==> src/rtl/fractal_sync_nbr_ctrl_if.sv <==
// Tile-side bus bundle of the neighbor sync controller: the request/response
// handshake with the tile plus the sync/wake wires to the neighbor nodes.
// The slave modport is the controller's view; master is the tile/neighbor side.
interface fractal_sync_nbr_ctrl_if #(
  parameter int unsigned N_DIR = 4,
  parameter int unsigned ID_W  = 2
);
  localparam int unsigned DIR_W = (N_DIR > 1) ? $clog2(N_DIR) : 1;

  // Tile request channel
  logic                    req_valid_i;
  logic                    req_ready_o;
  logic [DIR_W-1:0]        req_dir_i;
  logic [ID_W-1:0]         req_id_i;

  // Tile response channel
  logic                    rsp_valid_o;
  logic                    rsp_ready_i;
  logic [DIR_W-1:0]        rsp_dir_o;
  logic [ID_W-1:0]         rsp_id_o;
  logic                    rsp_error_o;

  // Neighbor node side
  logic [N_DIR-1:0]        nbr_sync_o;
  logic [ID_W-1:0]         nbr_id_o;
  logic [N_DIR-1:0]        nbr_wake_i;
  logic [N_DIR*ID_W-1:0]   nbr_id_i;

  modport slave (
    input  req_valid_i, req_dir_i, req_id_i,
    output req_ready_o,
    output rsp_valid_o, rsp_dir_o, rsp_id_o, rsp_error_o,
    input  rsp_ready_i,
    output nbr_sync_o, nbr_id_o,
    input  nbr_wake_i, nbr_id_i
  );

  modport master (
    output req_valid_i, req_dir_i, req_id_i,
    input  req_ready_o,
    input  rsp_valid_o, rsp_dir_o, rsp_id_o, rsp_error_o,
    output rsp_ready_i,
    input  nbr_sync_o, nbr_id_o,
    output nbr_wake_i, nbr_id_i
  );
endinterface

==> src/rtl/fractal_sync_nbr_ctrl.sv <==
// Neighbor synchronization sequencer for one tile. Requests are buffered in a
// small FIFO and issued one at a time: a single-cycle sync pulse to the chosen
// neighbor node, a wait for that node's wake (bounded by an optional timeout),
// then a response to the tile carrying the wake id or an error.
module fractal_sync_nbr_ctrl #(
  parameter int unsigned N_DIR      = 4,
  parameter int unsigned ID_W       = 2,
  parameter int unsigned FIFO_DEPTH = 2,
  parameter int unsigned TIMEOUT    = 1024
) (
  input  logic                         clk_i,
  input  logic                         rst_ni,
  fractal_sync_nbr_ctrl_if.slave       bus,
  output logic                         busy_o
);

  localparam int unsigned DIR_W   = (N_DIR > 1) ? $clog2(N_DIR) : 1;
  localparam int unsigned PTR_W   = (FIFO_DEPTH > 1) ? $clog2(FIFO_DEPTH) : 1;
  localparam int unsigned FCNT_W  = $clog2(FIFO_DEPTH + 1);
  localparam int unsigned CNT_W   = (TIMEOUT > 0) ? $clog2(TIMEOUT + 1) : 1;
  localparam int unsigned DIR_NUM = 2 ** DIR_W;

  localparam logic [CNT_W-1:0]  CNT_LIMIT = (TIMEOUT > 0) ? CNT_W'(TIMEOUT - 1) : '0;
  localparam logic [PTR_W-1:0]  PTR_LAST  = PTR_W'(FIFO_DEPTH - 1);
  localparam logic [FCNT_W-1:0] FIFO_FULL = FCNT_W'(FIFO_DEPTH);

  // Table of encodable directions that map to a real neighbor node; keeps the
  // range check free of width-dependent constant comparisons.
  function automatic logic [DIR_NUM-1:0] gen_dir_ok();
    logic [DIR_NUM-1:0] m;
    m = '0;
    for (int i = 0; i < int'(DIR_NUM); i++) m[i] = (i < int'(N_DIR));
    return m;
  endfunction

  localparam logic [DIR_NUM-1:0] DIR_OK = gen_dir_ok();

  typedef struct packed {
    logic [DIR_W-1:0] dir;
    logic [ID_W-1:0]  id;
  } req_t;

  typedef enum logic [1:0] {
    ST_IDLE  = 2'd0,
    ST_ISSUE = 2'd1,
    ST_WAIT  = 2'd2,
    ST_RSP   = 2'd3
  } state_e;

  // ---------------------------------------------------------------------------
  // Request FIFO
  // ---------------------------------------------------------------------------
  req_t              fifo_q [FIFO_DEPTH];
  logic [PTR_W-1:0]  wr_ptr_q, wr_ptr_d;
  logic [PTR_W-1:0]  rd_ptr_q, rd_ptr_d;
  logic [FCNT_W-1:0] count_q, count_d;
  logic              fifo_empty;
  logic              fifo_full;
  logic              push;
  logic              pop;
  req_t              head;

  state_e            state_q, state_d;

  assign fifo_empty = (count_q == '0);
  assign fifo_full  = (count_q == FIFO_FULL);
  assign head       = fifo_q[rd_ptr_q];

  // The FSM consumes the head whenever it sits in IDLE with work pending,
  // which frees a slot in the same cycle, so a full FIFO can still accept.
  assign pop             = (state_q == ST_IDLE) && !fifo_empty;
  assign bus.req_ready_o = !fifo_full || pop;
  assign push            = bus.req_valid_i && bus.req_ready_o;

  // Pointer and occupancy next-state; pointers wrap at FIFO_DEPTH.
  always_comb begin
    wr_ptr_d = wr_ptr_q;
    rd_ptr_d = rd_ptr_q;
    count_d  = count_q;
    if (push) wr_ptr_d = (wr_ptr_q == PTR_LAST) ? '0 : wr_ptr_q + PTR_W'(1);
    if (pop)  rd_ptr_d = (rd_ptr_q == PTR_LAST) ? '0 : rd_ptr_q + PTR_W'(1);
    unique case ({push, pop})
      2'b10:   count_d = count_q + FCNT_W'(1);
      2'b01:   count_d = count_q - FCNT_W'(1);
      default: count_d = count_q;
    endcase
  end

  // FIFO pointer/occupancy registers; reset flushes the buffer.
  always_ff @(posedge clk_i or negedge rst_ni) begin
    // NOTE: sequential state is always written with non-blocking assignments so
    // every register samples the pre-edge value of its inputs.
    if (!rst_ni) begin
      wr_ptr_q <= '0;
      rd_ptr_q <= '0;
      count_q  <= '0;
    end else begin
      wr_ptr_q <= wr_ptr_d;
      rd_ptr_q <= rd_ptr_d;
      count_q  <= count_d;
    end
  end

  // FIFO storage write.
  always_ff @(posedge clk_i) begin
    // NOTE: the storage array is deliberately not reset; the empty count alone
    // guarantees no stale entry is ever read, and unreset RAM maps cleanly.
    if (push) fifo_q[wr_ptr_q] <= '{dir: bus.req_dir_i, id: bus.req_id_i};
  end

  // ---------------------------------------------------------------------------
  // Sync sequencer
  // ---------------------------------------------------------------------------
  logic [DIR_W-1:0] dir_q, dir_d;
  logic [ID_W-1:0]  id_q, id_d;
  logic [ID_W-1:0]  rsp_id_q, rsp_id_d;
  logic             err_q, err_d;
  logic [CNT_W-1:0] cnt_q, cnt_d;
  logic [ID_W-1:0]  wake_id;
  logic             wake_hit;

  // Only the wake line and id slice of the selected direction matter.
  assign wake_hit = bus.nbr_wake_i[dir_q];
  assign wake_id  = bus.nbr_id_i[dir_q*ID_W +: ID_W];

  // Next-state and datapath for the IDLE -> ISSUE -> WAIT -> RSP sequence.
  always_comb begin
    // NOTE: every combinationally assigned signal gets a default first, so no
    // path through the case can leave it unassigned and infer a latch.
    state_d  = state_q;
    dir_d    = dir_q;
    id_d     = id_q;
    rsp_id_d = rsp_id_q;
    err_d    = err_q;
    cnt_d    = cnt_q;

    unique case (state_q)
      ST_IDLE: begin
        if (!fifo_empty) begin
          dir_d    = head.dir;
          id_d     = head.id;
          rsp_id_d = head.id;
          if (DIR_OK[head.dir]) begin
            err_d   = 1'b0;
            state_d = ST_ISSUE;
          end else begin
            err_d   = 1'b1;
            state_d = ST_RSP;
          end
        end
      end

      ST_ISSUE: begin
        cnt_d   = '0;
        state_d = ST_WAIT;
      end

      ST_WAIT: begin
        // Saturating counter: it must never wrap back into the timeout match.
        if (cnt_q != '1) cnt_d = cnt_q + CNT_W'(1);
        // A wake in the same cycle as the timeout limit takes priority.
        if (wake_hit) begin
          rsp_id_d = wake_id;
          err_d    = (wake_id != id_q);
          state_d  = ST_RSP;
        end else if ((TIMEOUT != 0) && (cnt_q == CNT_LIMIT)) begin
          rsp_id_d = id_q;
          err_d    = 1'b1;
          state_d  = ST_RSP;
        end
      end

      ST_RSP: begin
        if (bus.rsp_ready_i) state_d = ST_IDLE;
      end

      default: state_d = ST_IDLE;
    endcase
  end

  // Sequencer registers; reset aborts any in-flight sync without a response.
  always_ff @(posedge clk_i or negedge rst_ni) begin
    if (!rst_ni) begin
      state_q  <= ST_IDLE;
      dir_q    <= '0;
      id_q     <= '0;
      rsp_id_q <= '0;
      err_q    <= 1'b0;
      cnt_q    <= '0;
    end else begin
      state_q  <= state_d;
      dir_q    <= dir_d;
      id_q     <= id_d;
      rsp_id_q <= rsp_id_d;
      err_q    <= err_d;
      cnt_q    <= cnt_d;
    end
  end

  // Output decode: the sync pulse exists only in ISSUE and response fields
  // only in RSP, so all outputs read as zero outside those states.
  always_comb begin
    bus.nbr_sync_o  = '0;
    bus.nbr_id_o    = '0;
    bus.rsp_valid_o = 1'b0;
    bus.rsp_dir_o   = '0;
    bus.rsp_id_o    = '0;
    bus.rsp_error_o = 1'b0;
    if (state_q == ST_ISSUE) begin
      bus.nbr_sync_o[dir_q] = 1'b1;
      bus.nbr_id_o          = id_q;
    end
    if (state_q == ST_RSP) begin
      bus.rsp_valid_o = 1'b1;
      bus.rsp_dir_o   = dir_q;
      bus.rsp_id_o    = rsp_id_q;
      bus.rsp_error_o = err_q;
    end
  end

  assign busy_o = (state_q != ST_IDLE) || !fifo_empty;

endmodule

==> src/flat_wrapper.sv <==
// flat-port wrapper written by rule: the top's interface ports become plain ports
module fractal_sync_nbr_ctrl_flat 
#(
  parameter int unsigned N_DIR      = 4,
  parameter int unsigned ID_W       = 2,
  parameter int unsigned FIFO_DEPTH = 2,
  parameter int unsigned TIMEOUT    = 1024
)
  (clk_i, rst_ni, busy_o, bus_req_valid_i, bus_req_dir_i, bus_req_id_i, bus_req_ready_o, bus_rsp_valid_o, bus_rsp_dir_o, bus_rsp_id_o, bus_rsp_error_o, bus_rsp_ready_i, bus_nbr_sync_o, bus_nbr_id_o, bus_nbr_wake_i, bus_nbr_id_i);
  fractal_sync_nbr_ctrl_if #(.N_DIR(N_DIR), .ID_W(ID_W)) bus_i ();
  input  logic clk_i;
  input  logic rst_ni;
  output logic busy_o;
  input wire logic [$bits(bus_i.req_valid_i)-1:0] bus_req_valid_i;
  input wire logic [$bits(bus_i.req_dir_i)-1:0] bus_req_dir_i;
  input wire logic [$bits(bus_i.req_id_i)-1:0] bus_req_id_i;
  output wire logic [$bits(bus_i.req_ready_o)-1:0] bus_req_ready_o;
  output wire logic [$bits(bus_i.rsp_valid_o)-1:0] bus_rsp_valid_o;
  output wire logic [$bits(bus_i.rsp_dir_o)-1:0] bus_rsp_dir_o;
  output wire logic [$bits(bus_i.rsp_id_o)-1:0] bus_rsp_id_o;
  output wire logic [$bits(bus_i.rsp_error_o)-1:0] bus_rsp_error_o;
  input wire logic [$bits(bus_i.rsp_ready_i)-1:0] bus_rsp_ready_i;
  output wire logic [$bits(bus_i.nbr_sync_o)-1:0] bus_nbr_sync_o;
  output wire logic [$bits(bus_i.nbr_id_o)-1:0] bus_nbr_id_o;
  input wire logic [$bits(bus_i.nbr_wake_i)-1:0] bus_nbr_wake_i;
  input wire logic [$bits(bus_i.nbr_id_i)-1:0] bus_nbr_id_i;
  assign bus_i.req_valid_i = bus_req_valid_i;
  assign bus_i.req_dir_i = bus_req_dir_i;
  assign bus_i.req_id_i = bus_req_id_i;
  assign bus_req_ready_o = bus_i.req_ready_o;
  assign bus_rsp_valid_o = bus_i.rsp_valid_o;
  assign bus_rsp_dir_o = bus_i.rsp_dir_o;
  assign bus_rsp_id_o = bus_i.rsp_id_o;
  assign bus_rsp_error_o = bus_i.rsp_error_o;
  assign bus_i.rsp_ready_i = bus_rsp_ready_i;
  assign bus_nbr_sync_o = bus_i.nbr_sync_o;
  assign bus_nbr_id_o = bus_i.nbr_id_o;
  assign bus_i.nbr_wake_i = bus_nbr_wake_i;
  assign bus_i.nbr_id_i = bus_nbr_id_i;
  fractal_sync_nbr_ctrl #(.N_DIR(N_DIR), .ID_W(ID_W), .FIFO_DEPTH(FIFO_DEPTH), .TIMEOUT(TIMEOUT)) u_core (.clk_i(clk_i), .rst_ni(rst_ni), .bus(bus_i), .busy_o(busy_o));
endmodule
==> config.mk <==
export PLATFORM = ihp-sg13g2
export DESIGN_NAME = fractal_sync_nbr_ctrl_flat
export DESIGN_NICKNAME = d
export VERILOG_FILES = /design/src/rtl/fractal_sync_nbr_ctrl_if.sv /design/src/rtl/fractal_sync_nbr_ctrl.sv /design/src/flat_wrapper.sv
export SDC_FILE = /design/constraint.sdc
export NUM_CORES = 1
export LEC_CHECK = 0
export BUFFER_PORTS_ARGS = -buffer_cell sg13g2_buf_2
export CAP_MARGIN = 10
export CORE_ASPECT_RATIO = 1.2
export CORE_MARGIN = 30
export CORE_UTILIZATION = 45
export DETAILED_ROUTE_END_ITERATION = 7
export PLACE_DENSITY = 0.82
export SLEW_MARGIN = 25
export SYNTH_ARGS = -nofsm -noshare
export SYNTH_HDL_FRONTEND = slang
export SYNTH_SLANG_ARGS = --single-unit
==> constraint.sdc <==
create_clock -name clk_i -period 1.19 [get_ports clk_i]
set_clock_uncertainty 0.1 [all_clocks]
set_input_delay 0.0595 -clock clk_i [delete_from_list [all_inputs] [get_ports clk_i]]
set_output_delay 0.0595 -clock clk_i [all_outputs]
set_load 0.05 [all_outputs]
==> results of run 1 <==
-- cells in the final DEF, fill, tap and decap left out, types with 2 or more instances in the layout --
cell,instances
mux4_1,3
xor2_1,2
tiehi,8
xnor2_1,5
inv_1,6
o21ai_1,10
nor2_2,3
nand2_1,11
nor2b_1,2
dlygate4sd3_1,7
a21oi_1,11
buf_4,14
a221oi_1,2
and3_1,5
dfrbpq_2,7
nand3_1,8
a21oi_2,3
nand3b_1,2
buf_2,29
a21o_1,3
buf_8,9
nor2_1,11
nor3_1,10
dfrbpq_1,25
nor4_2,2
and2_1,7
mux2_1,19
buf_1,37
inv_2,2
-- stage by stage --
| step | setup TNS (ps) | hold WS, ps |
|---|---|---|
| 2_1_floorplan | -1500 | 33.6 |
| 3_3_place_gp | 0 | 118 |
| 3_5_place_dp | -105 | 124 |
| 4_1_cts | -0.239 | 212 |
| 5_1_grt | -733 | 227 |
| 6_report | -35.2 | 212 |
-- worst register-to-register path, delay by kind of cell, from the launching register on --
kind | cells | stage delay (ps)
AOI/OAI and AO/OA | 2 | 330
and+or+nand+nor | 3 | 360
buffers and inverters | 1 | 90
DFF | 1 | 190
-- synth_stat cells, types with 4 or more instances --
library cell  instances  share of area (%)
and2_1                7                2.0
nand2_1              11                2.5
o21ai_1              10                2.9
and3_1                5                2.0
mux2_1               19                 11
inv_1                 8                1.4
a21oi_1              13                3.7
xnor2_1               5                2.3
dfrbpq_1             32                 50
a21o_1                4                1.6
nand3_1               8                2.3
nor3_1               10                2.9
nor2_1               14                3.2
-- power by group --
group	switching, mW	internal (mW)
combinational	1.03	1.10
clock	0.281	0.342
sequential	0.221	2.06
total	1.53	3.50
-- kinds of logic after synthesis --
logic type             Yosys count  share of synthesized area (%)
multiplexers                    22                           14.5
other                            1                          0.230
AO/OA/AOI/OAI                   30                           9.59
buffers and inverters           13                           3.22
XOR/XNOR                         7                           3.22
AND/OR/NAND/NOR                 67                           19.6
flip-flops                      32                           49.6
-- timing repair --
action,4_1_cts,5_1_grt
hold buffers,7,0
setup endpoints to repair,18,25
resized for setup,16,17
hold endpoints to repair,15,0
setup buffers,9,3
pin swaps,3,9
-- area by class of cell --
type / count / area, um2 / area share [%]
multi-input combinational: 126 / 1520 / 35.6
tie: 8 / 58.1 / 1.36
sequential: 32 / 1580 / 37.1
inverter: 8 / 47.2 / 1.11
timing repair buffer: 80 / 880 / 20.6
clock buffer: 16 / 181 / 4.26
-- sequential cells by signal, summed over array words and instances (netlist names) --
signal / flops
u_core.wr_ptr_q: 1
u_core.id_q: 2
u_core.state_q: 2
u_core.dir_q: 2
u_core.count_q: 2
u_core.fifo_q: 8
u_core.err_q: 1
u_core.cnt_q: 11
u_core.rsp_id_q: 2
u_core.rd_ptr_q: 1
-- metal layers --
layer	vias to the layer above	track usage [%]	wire length, um
Metal5	-	0	0
Metal4	0	0.0647	181
Metal3	31	6.80	2680
Metal2	706	12.2	4050
Metal1	821	-	-
-- final timing paths --
| kind | start | end | slack (ps) |
|---|---|---|---|
| max | u_core.cnt_q[0] | u_core.cnt_q[5] | -20 |
| min | u_core.wr_ptr_q | u_core.wr_ptr_q | 210 |
| max reg2reg | u_core.cnt_q[0] | u_core.cnt_q[5] | -20 |
| min reg2reg | u_core.wr_ptr_q | u_core.wr_ptr_q | 210 |
| max in group asynchronous | rst_ni | u_core.id_q[1] | 380 |
| min in group asynchronous | rst_ni | u_core.cnt_q[5] | 300 |
==> metrics.md, run 1 <==
| Metric | Value |
|---|---|
| Hold Vio Cnt, Final | `0` |
| H-tree depth | `3` |
| Skew-Pair Late Insertion Delay | `220 ps` |
| First-pass GRT wire length | `roughly 10000 um` |
| Fillcell total | `between 300 and 400` |
| Crit path max-delay cell type | `a21o_2` |
| Placed cells | `236` |
| Rel. slew slack | `roughly nine tenths` |
| Syn Std Cell Area | `~3200 um2` |
| Post-Place Setup Slack | `-51.0 ps` |
| Design area | `roughly 4300 um2` |
| Synth Flop Type | `dfrbpq_1` |
| Clk slew on worst S/H paths | `about 40 ps` |
| CTS root buffer | `buf_4` |
| Largest net degree at the start of global routing | `9` |
| Worst hold path type | `register to register` |
| Tapcell count | `0` |
| Total grt overflow | `0` |
| Clock sinks | `32` |
| Tcrit/Tclk final | `102%` |
| Post-DP HPWL | `approximately 5200 um` |
| Input/output buffers | `33` |
| DR vias | `between 1500 and 2000` |
| Drc violations | `0` |
| Layout cell share with drive strength beyond 1 | `26.7%` |
| Leak Pwr | `between 150 and 200 nW` |
| DIE AREA | `about 21000 um2` |
| Die width | `136 um` |
| Slew Limit Fails | `0` |
| Area Overhead vs Synth | `35.0%` |
| Std-Cell Rows | `24` |
| Setup ws final | `-21.7 ps` |
| Library cells used by synthesis | `31` |
| #FFs+latches synth | `32` |
| Final nets | `between 200 and 300` |
| Cell area after placement | `approximately 3700 um2` |
| Vias per inst | `approximately 5.8` |
| Critical path class | `register to register` |
| Final ANT Viol Nets | `0` |
| Die Y | `~150 um` |
| Tot Pwr | `approximately 5 mW` |
| Initial Util | `45.9%` |
| Outcome | `complete, but fails checks` |
| 1st-pass router iterations | `4` |
| Hold Path Depth | `1` |
| Max Buffers Root-to-Sink | `2` |
| Final WL | `around 7000 um` |
| Reg2reg path depth | `6` |
| Setup crit end kind | `register` |
| CP max FO | `5` |
| Vias in the first global route | `between 1500 and 2000` |
| DRT iter0 DRCs | `~110` |
| Yosys warns | `1` |
| Pins over their fanout limit | `0` |
| Delay-heaviest family, CP | `simple AND/OR/NAND/NOR gates` |
| I/O pins | `34` |
| N_diodes | `0` |
| CTS tree | `done` |
| Initial antenna violation count | `0` |
| Register area share after synthesis | `a little under 50%` |
| Finished Layout Cells | `between 200 and 300` |
| Gpl congestion | `between 0.5 and 0.6` |
| Drt wl/cell | `25.6 um` |
| Cells along the critical path | `nand3_1, nor4_2, a21o_2, buf_8, nor2b_2, a221oi_1` |
| Setup violators final | `4` |
| Crit path buffers/inverters | `1` |
| Overall routing resource usage | `under 10%` |
| Failing checks | `negative setup slack` |
| Crit path arrival time | `between 1000 and 1500 ps` |
| RSZ-0062 raised after global routing | `true` |
| Tightest Pin Transition | `roughly 250 ps` |
| Maxcap violations | `0` |
| CP peak stage delay | `about 200 ps` |
| Layout Utilization | `approximately three fifths` |
| P per Cell Area | `~1200 nW/um2` |
| CORE AREA | `between 6000 and 7000 um2` |
| Crit. path cell count | `6` |
| Synth Area per Inst | `between 15 and 20 um2` |
| IR Drop Worst-Case VDD | `approximately 16000 uV` |
| Max frequency | `825 MHz` |
| Worst EP required | `roughly 1200 ps` |
| Num CTS Buffers | `9` |
| Clock period minus worst slack | `~1200 ps` |
| Syn Inst Count | `172` |
| Critical Path Start Type | `register` |
Note: power is estimated with default switching activity, not from simulation.
==> run 2: changes to the inputs <==
--- a/config.mk
+++ b/config.mk
@@ -10,8 +10,11 @@
 export CORE_ASPECT_RATIO = 1.2
 export CORE_MARGIN = 30
 export CORE_UTILIZATION = 45
+export CTS_BUF_LIST = sg13g2_buf_8 sg13g2_buf_16
 export DETAILED_ROUTE_END_ITERATION = 7
+export GPL_ROUTABILITY_DRIVEN = 0
 export PLACE_DENSITY = 0.82
+export RECOVER_POWER = 100
 export SLEW_MARGIN = 25
 export SYNTH_ARGS = -nofsm -noshare
 export SYNTH_HDL_FRONTEND = slang
==> run 2 against run 1 <==
The flow still finishes with violations (negative setup slack). Design area decreased by 0.55%. First-iteration DRC count increased by 24%. Combinational power decreased by 8%. Clock power increased by 44%. Die area unchanged. Non-clock buffer count increased by 2. Via count increased by 0.51%. Critical endpoint is now u_core.rsp_id_q[0]. Highest routed layer unchanged.
==> metrics.md, run 2 (synthesis results as in run 1) <==
| Metric | Value |
|---|---|
| CTS tree | `done` |
| Initial Util | `45.9% (unchanged)` |
| Rel. slew slack | `89.3% (-0.76 points)` |
| Layout Utilization | `61.6% (-0.34 points)` |
| Leak Pwr | `198 nW (+1.5%)` |
| Clock sinks | `32 (unchanged)` |
| Post-Place Setup Slack | `-51.0 ps (unchanged)` |
| Largest net degree at the start of global routing | `9 (unchanged)` |
| Finished Layout Cells | `272 (+0.74%)` |
| Maxcap violations | `0 (unchanged)` |
| Hold Path Depth | `1 (unchanged)` |
| Setup violators final | `8 (+4)` |
| RSZ-0062 raised after global routing | `true` |
| Num CTS Buffers | `9 (unchanged)` |
| Worst hold path type | `register to register` |
| Worst Hold Launch | `u_core.wr_ptr_q` |
| Tcrit/Tclk final | `104% (+2.0 points)` |
| Pins over their fanout limit | `0 (unchanged)` |
| I/O pins | `34 (unchanged)` |
| Setup crit end kind | `register` |
| Crit path max-delay cell type | `dfrbpq_1` |
| Tightest Pin Transition | `267 ps (+18.9 ps)` |
| Cells along the critical path | `nand4_1, nor4_2, buf_2, a21oi_2, a21oi_2, mux2_1` |
| Clock period minus worst slack | `1230 ps (+23.3 ps)` |
| FF+latch area | `1570 um2 (-0.34%)` |
| Tapcell count | `0 (unchanged)` |
| Vias per inst | `5.76 (-0.23%)` |
| Initial antenna violation count | `0 (unchanged)` |
| Drt wl/cell | `25.6 um (-0.10%)` |
| Final ANT Viol Nets | `0 (unchanged)` |
| Std-Cell Rows | `24 (unchanged)` |
| Top Metal Used | `Metal4` |
| Input/output buffers | `33 (unchanged)` |
| DR vias | `1566 (+0.51%)` |
| Final WL | `6960 um (+0.64%)` |
| DRT iter0 DRCs | `138 (+24%)` |
| Cell area after placement | `3690 um2 (unchanged)` |
| FF-to-FF setup slack | `-40 ps (-20 ps)` |
| DIE AREA | `20700 um2 (unchanged)` |
| P_int | `3.58 mW (+2.4%)` |
| 1st-pass router iterations | `4 (unchanged)` |
| Die Y | `152 um (unchanged)` |
| Critical Path Start Type | `register` |
| Metal4 WL | `132 um (-27%)` |
| Wl on Metal2 | `4170 um (+2.7%)` |
| Setup ws final | `-45.0 ps (-23.3 ps)` |
| Design area | `4240 um2 (-0.55%)` |
| CTS root buffer | `buf_8` |
| Layout cell share with drive strength beyond 1 | `23.9% (-2.8 points)` |
| Final nets | `287 (+0.70%)` |
| Register share of total power | `44.3% (-1.0 points)` |
| N_diodes | `0 (unchanged)` |
| Fillcell total | `339 (-1.5%)` |
| Min-Delay Endpoint | `u_core.wr_ptr_q` |
| Most frequent cells in the layout | `37 x buf_1, 31 x buf_2, 28 x dfrbpq_1, 19 x mux2_1, 14 x inv_1` |
| Area Overhead vs Synth | `34.2%` |
| Max reg flops | `11 (unchanged)` |
| Failing checks | `negative setup slack` |
| Die width | `136 um (unchanged)` |
| Crit path arrival time | `1190 ps (about the same)` |
| Overall routing resource usage | `4.62% (-0.015 points)` |
| NetSw | `1.56 mW (+1.9%)` |
| Top flop regs | `u_core.cnt_q x11, u_core.fifo_q x8` |
| Multi-input gate area | `1530 um2 (+0.72%)` |
| Total grt overflow | `0 (unchanged)` |
| Most flops, register | `u_core.cnt_q` |
| Delay-heaviest family, CP | `simple AND/OR/NAND/NOR gates` |
| Critical path class | `register to register` |
| Hold Slack | `204 ps (-7.87 ps)` |
| Switching Share | `30.4% (-0.090 points)` |
| Placed cells | `236 (unchanged)` |
| Skew-Pair Late Insertion Delay | `170 ps (-50 ps)` |
| Worst R2R Start | `u_core.cnt_q[6]` |
| Outcome | `complete, but fails checks` |
| Most common cell after layout, fill and taps aside | `buf_1` |
| Crit. path cell count | `6 (unchanged)` |
| Drc violations | `0 (unchanged)` |
| Max frequency | `810 MHz (-1.9%)` |
| P per Cell Area | `1210 nW/um2 (+2.8%)` |
| CP peak stage delay | `190 ps (about the same)` |
| IR Drop Worst-Case VDD | `24000 uV (+47%)` |
| Post-DP HPWL | `5230 um (unchanged)` |
| Gate power share | `38.3% (-4.0 points)` |
| Fin Setup TNS | `-168 ps (-133 ps)` |
| Reg2reg path depth | `6 (unchanged)` |
| CP max FO | `3 (-2)` |
| H-tree depth | `3 (unchanged)` |
| Clk slew on worst S/H paths | `30 ps (about the same)` |
| Tot Pwr | `5.15 mW (+2.2%)` |
| Slew Limit Fails | `0 (unchanged)` |
| Worst EP required | `1140 ps (-30 ps)` |
| Hold Vio Cnt, Final | `0 (unchanged)` |
| Worst r2r dst | `u_core.rsp_id_q[0]` |
| Metal3 routed WL | `2670 um (-0.67%)` |
| Crit path buffers/inverters | `1 (unchanged)` |
| First-pass GRT wire length | `10300 um (-1.1%)` |
| Clock network power share | `17.4% (+5.0 points)` |
| Cell repeated most along the worst path | `a21oi_2` |
| Vias in the first global route | `1553 (-2.0%)` |
| Max Buffers Root-to-Sink | `2 (unchanged)` |
| CORE AREA | `6880 um2 (unchanged)` |
[run 2: layout make-up]
class	instances	share of cell area (%)
clock buffers	9	5.01
clock inverters	7	0.899
inverters	8	1.07
multi-input cells	126	36.0
flip-flops and latches	32	37.1
tie cells	8	1.37
repair buffers	82	18.5
[run 2: worst max path at each step]
| stage | slack [ps] | endpoint | from |
|---|---|---|---|
| floorplan | -210 | u_core.fifo_q[1][3] | u_core.state_q[0] |
| global placement | 30 | u_core.cnt_q[1] | u_core.cnt_q[0] |
| detailed placement | -50 | u_core.cnt_q[1] | u_core.cnt_q[0] |
| CTS | 3 | u_core.err_q | u_core.dir_q[1] |
| global route | -110 | u_core.rsp_id_q[0] | u_core.cnt_q[6] |
| finish | -40 | u_core.rsp_id_q[0] | u_core.cnt_q[6] |
[run 2: metal layers]
metal	vias up	global-route usage, %
Metal1	824	-
Metal2	718	12.4
Metal3	24	6.56
Metal4	0	0.0647
Metal5	-	0
[run 2: power groups by stage]
| stage | clock network [mW] | registers (mW) | logic (mW) |
|---|---|---|---|
| floorplan | 0 | 2.23 | 1.41 |
| global placement | 0 | 2.28 | 1.73 |
| detailed placement | 0 | 2.28 | 1.79 |
| CTS | 0.914 | 2.28 | 1.88 |
| global route | 0.958 | 2.31 | 2.11 |
| finish | 0.897 | 2.28 | 1.97 |
[run 2: timing repair]
item	in CTS	in global routing
setup buffers	7	7
hold buffers	7	0
endpoints found under the setup margin	11	23
hold endpoints to repair	14	0
gates resized for setup	6	17
pin swaps	3	6
cloned	0	0
[run 2: worst register-to-register path: stages (launching register included)]
cell	delay, ps
dfrbpq_1	190
nand4_1	190
nor4_2	160
buf_2	130
a21oi_2	80
a21oi_2	110
mux2_1	170
==> run 3: changes to the inputs <==
--- a/config.mk
+++ b/config.mk
@@ -7,8 +7,7 @@
 export LEC_CHECK = 0
 export BUFFER_PORTS_ARGS = -buffer_cell sg13g2_buf_2
 export CAP_MARGIN = 10
-export CORE_ASPECT_RATIO = 1.2
-export CORE_MARGIN = 30
+export CORE_MARGIN = 25
 export CORE_UTILIZATION = 45
 export CTS_BUF_LIST = sg13g2_buf_8 sg13g2_buf_16
 export DETAILED_ROUTE_END_ITERATION = 7
==> run 3 against run 2 <==
The run still ends with negative setup slack unresolved. Final cell count down 2.9%. Critical path depth unchanged. Total power shrank 1.3%. Critical path type is now register to output pin. Largest cell class unchanged. Largest power group unchanged. Highest routed layer unchanged.
==> metrics.md, run 3 (synthesis results as in run 1) <==
| Metric | Value |
|---|---|
| Outcome | `complete, but fails checks` |
| Failing checks | `negative setup slack` |
| Setup crit end kind | `output pin` |
| Tcrit/Tclk final | `100% (-3.5 points)` |
| Maxcap violations | `0 (unchanged)` |
| Area Overhead vs Synth | `31.2%` |
| CTS tree | `done` |
| Vias per inst | `5.81 (+0.92%)` |
| Hold Vio Cnt, Final | `0 (unchanged)` |
| Input/output buffers | `33 (unchanged)` |
| Final WL | `6360 um (-8.6%)` |
| Tapcell count | `0 (unchanged)` |
| Skew-Pair Late Insertion Delay | `170 ps (about the same)` |
| Worst EP required | `1030 ps (-110 ps)` |
| Most common cell after layout, fill and taps aside | `buf_1` |
| H-tree depth | `3 (unchanged)` |
| Post-Place Setup Slack | `5.80 ps (+56.8 ps)` |
| Crit path max-delay cell type | `dfrbpq_1` |
| Die width | `134 um (-2.0%)` |
| Overall routing resource usage | `5.35% (+0.73 points)` |
| Cells along the critical path | `buf_8, inv_2, nor2_2, buf_1, and2_1, buf_4` |
| Vias in the first global route | `1696 (+9.2%)` |
| Worst hold path type | `input pin to asynchronous set/reset pin` |
| P per Cell Area | `1220 nW/um2 (+0.91%)` |
| Clock network power share | `17.6% (+0.2 points)` |
| DRT iter0 DRCs | `92 (-33%)` |
| Clk slew on worst S/H paths | `30 ps (about the same)` |
| Hold Slack | `76.4 ps (-127 ps)` |
| Max Buffers Root-to-Sink | `2 (unchanged)` |
| DIE AREA | `17900 um2 (-14%)` |
| NetSw | `1.51 mW (-3.6%)` |
| Layout Utilization | `62.9% (+1.3 points)` |
| CP peak stage delay | `220 ps (+30 ps)` |
| Final nets | `279 (-2.8%)` |
| Most flops, register | `u_core.cnt_q` |
| 1st-pass router iterations | `4 (unchanged)` |
| Critical Path Start Type | `register` |
| Final ANT Viol Nets | `0 (unchanged)` |
| Leak Pwr | `182 nW (-8.0%)` |
| I/O pins | `34 (unchanged)` |
| CP max FO | `6 (+3)` |
| Setup ws final | `-3.16 ps (+41.8 ps)` |
| P_int | `3.57 mW (-0.35%)` |
| DR vias | `1534 (-2.0%)` |
| Slew Limit Fails | `0 (unchanged)` |
| Total grt overflow | `0 (unchanged)` |
| Design area | `4150 um2 (-2.2%)` |
| Drt wl/cell | `24.1 um (-5.9%)` |
| Clock period minus worst slack | `1190 ps (-41.8 ps)` |
| Max reg flops | `11 (unchanged)` |
| CORE AREA | `6590 um2 (-4.2%)` |
| N_diodes | `0 (unchanged)` |
| Most frequent cells in the layout | `32 x buf_1, 31 x buf_2, 28 x dfrbpq_1, 19 x mux2_1, 14 x inv_1` |
| Pins over their fanout limit | `0 (unchanged)` |
| Register share of total power | `44.9% (+0.6 points)` |
| Std-Cell Rows | `21 (-13%)` |
| First-pass GRT wire length | `10400 um (+1.5%)` |
| Fillcell total | `334 (-1.5%)` |
| Max frequency | `838 MHz (+3.5%)` |
| Layout cell share with drive strength beyond 1 | `22.7% (-1.2 points)` |
| IR Drop Worst-Case VDD | `7530 uV (-69%)` |
| Clock sinks | `32 (unchanged)` |
| Cell area after placement | `3710 um2 (+0.74%)` |
| Post-DP HPWL | `5030 um (-3.8%)` |
| Initial Util | `47.9% (+2.0 points)` |
| Drc violations | `0 (unchanged)` |
| Die Y | `134 um (-12%)` |
| Switching Share | `29.7% (-0.70 points)` |
| Critical path class | `register to output pin` |
| CTS root buffer | `buf_8` |
| Largest net degree at the start of global routing | `9 (unchanged)` |
| Num CTS Buffers | `9 (unchanged)` |
| Setup violators final | `1 (-7)` |
| Crit path arrival time | `1030 ps (-160 ps)` |
| Gate power share | `37.5% (-0.8 points)` |
| Top flop regs | `u_core.cnt_q x11, u_core.fifo_q x8` |
| RSZ-0062 raised after global routing | `true` |
| Rel. slew slack | `89.9% (+0.56 points)` |
| Tightest Pin Transition | `253 ps (-14.1 ps)` |
| Initial antenna violation count | `0 (unchanged)` |
run 3: what timing repair did:
item / CTS / global route
gates resized for setup: 4 / 10
hold buffers: 6 / 0
setup buffers: 3 / 3
pin swaps: 1 / 6
setup endpoints to repair: 13 / 25
hold endpoints to repair: 11 / 0
run 3: critical path: cells and delay by family, from the launching register on:
kind	cells	cell delay, ps
simple gates	2	220
buf+inv	4	420
flops	1	220
run 3: layout make-up:
type                    count  area, um2  share of cell area (%)
flip-flops and latches     32       1570                    38.0
inverters                   8       45.4                    1.09
clock inverters             7       38.1                   0.919
clock buffers               9        212                    5.12
multi-input cells         126       1520                    36.5
repair buffers             74        702                    16.9
tie cells                   8       58.1                    1.40
run 3: power by group through the flow:
stage	Sequential, mW	Clock [mW]	Combinational [mW]
after floorplan	2.23	0	1.41
after global placement	2.27	0	1.76
after detailed placement	2.28	0	1.81
after CTS	2.28	0.908	1.86
after global routing	2.32	0.959	2.09
final	2.28	0.894	1.90
run 3: final timing paths:
path	start	endpoint	slack [ps]	depth (start not counted)
worst max-delay path	u_core.state_q[1]	bus_rsp_id_o[0]	-3	6
worst min-delay path	rst_ni	u_core.wr_ptr_q	80	1
worst max register to register	u_core.cnt_q[3]	u_core.cnt_q[5]	20	6
worst min register to register	u_core.wr_ptr_q	u_core.wr_ptr_q	210	1
max in group asynchronous	rst_ni	u_core.cnt_q[4]	620	2
min in group clk_i	u_core.wr_ptr_q	u_core.wr_ptr_q	210	1
run 3: layer usage:
metal / routed length, um / global-route usage [%] / up-vias / part of all wire [%]
Metal4: 165 / 0.0518 / 0 / 2.6
Metal2: 3500 / 13.6 / 692 / 55
Metal1: - / - / 810 / -
Metal3: 2700 / 8.33 / 32 / 42
Metal5: 0 / 0 / - / 0
run 3: metrics by stage:
| stage | TNS (ps) | power [mW] | instances |
|---|---|---|---|
| 3_3_place_gp | 0 | 4.03 | 237 |
| 2_1_floorplan | -1500 | 3.63 | 179 |
| 4_1_cts | -9.33 | 5.05 | 262 |
| 6_report | -3.16 | 5.08 | 264 |
| 3_5_place_dp | 0 | 4.09 | 237 |
| 5_1_grt | -995 | 5.37 | 264 |
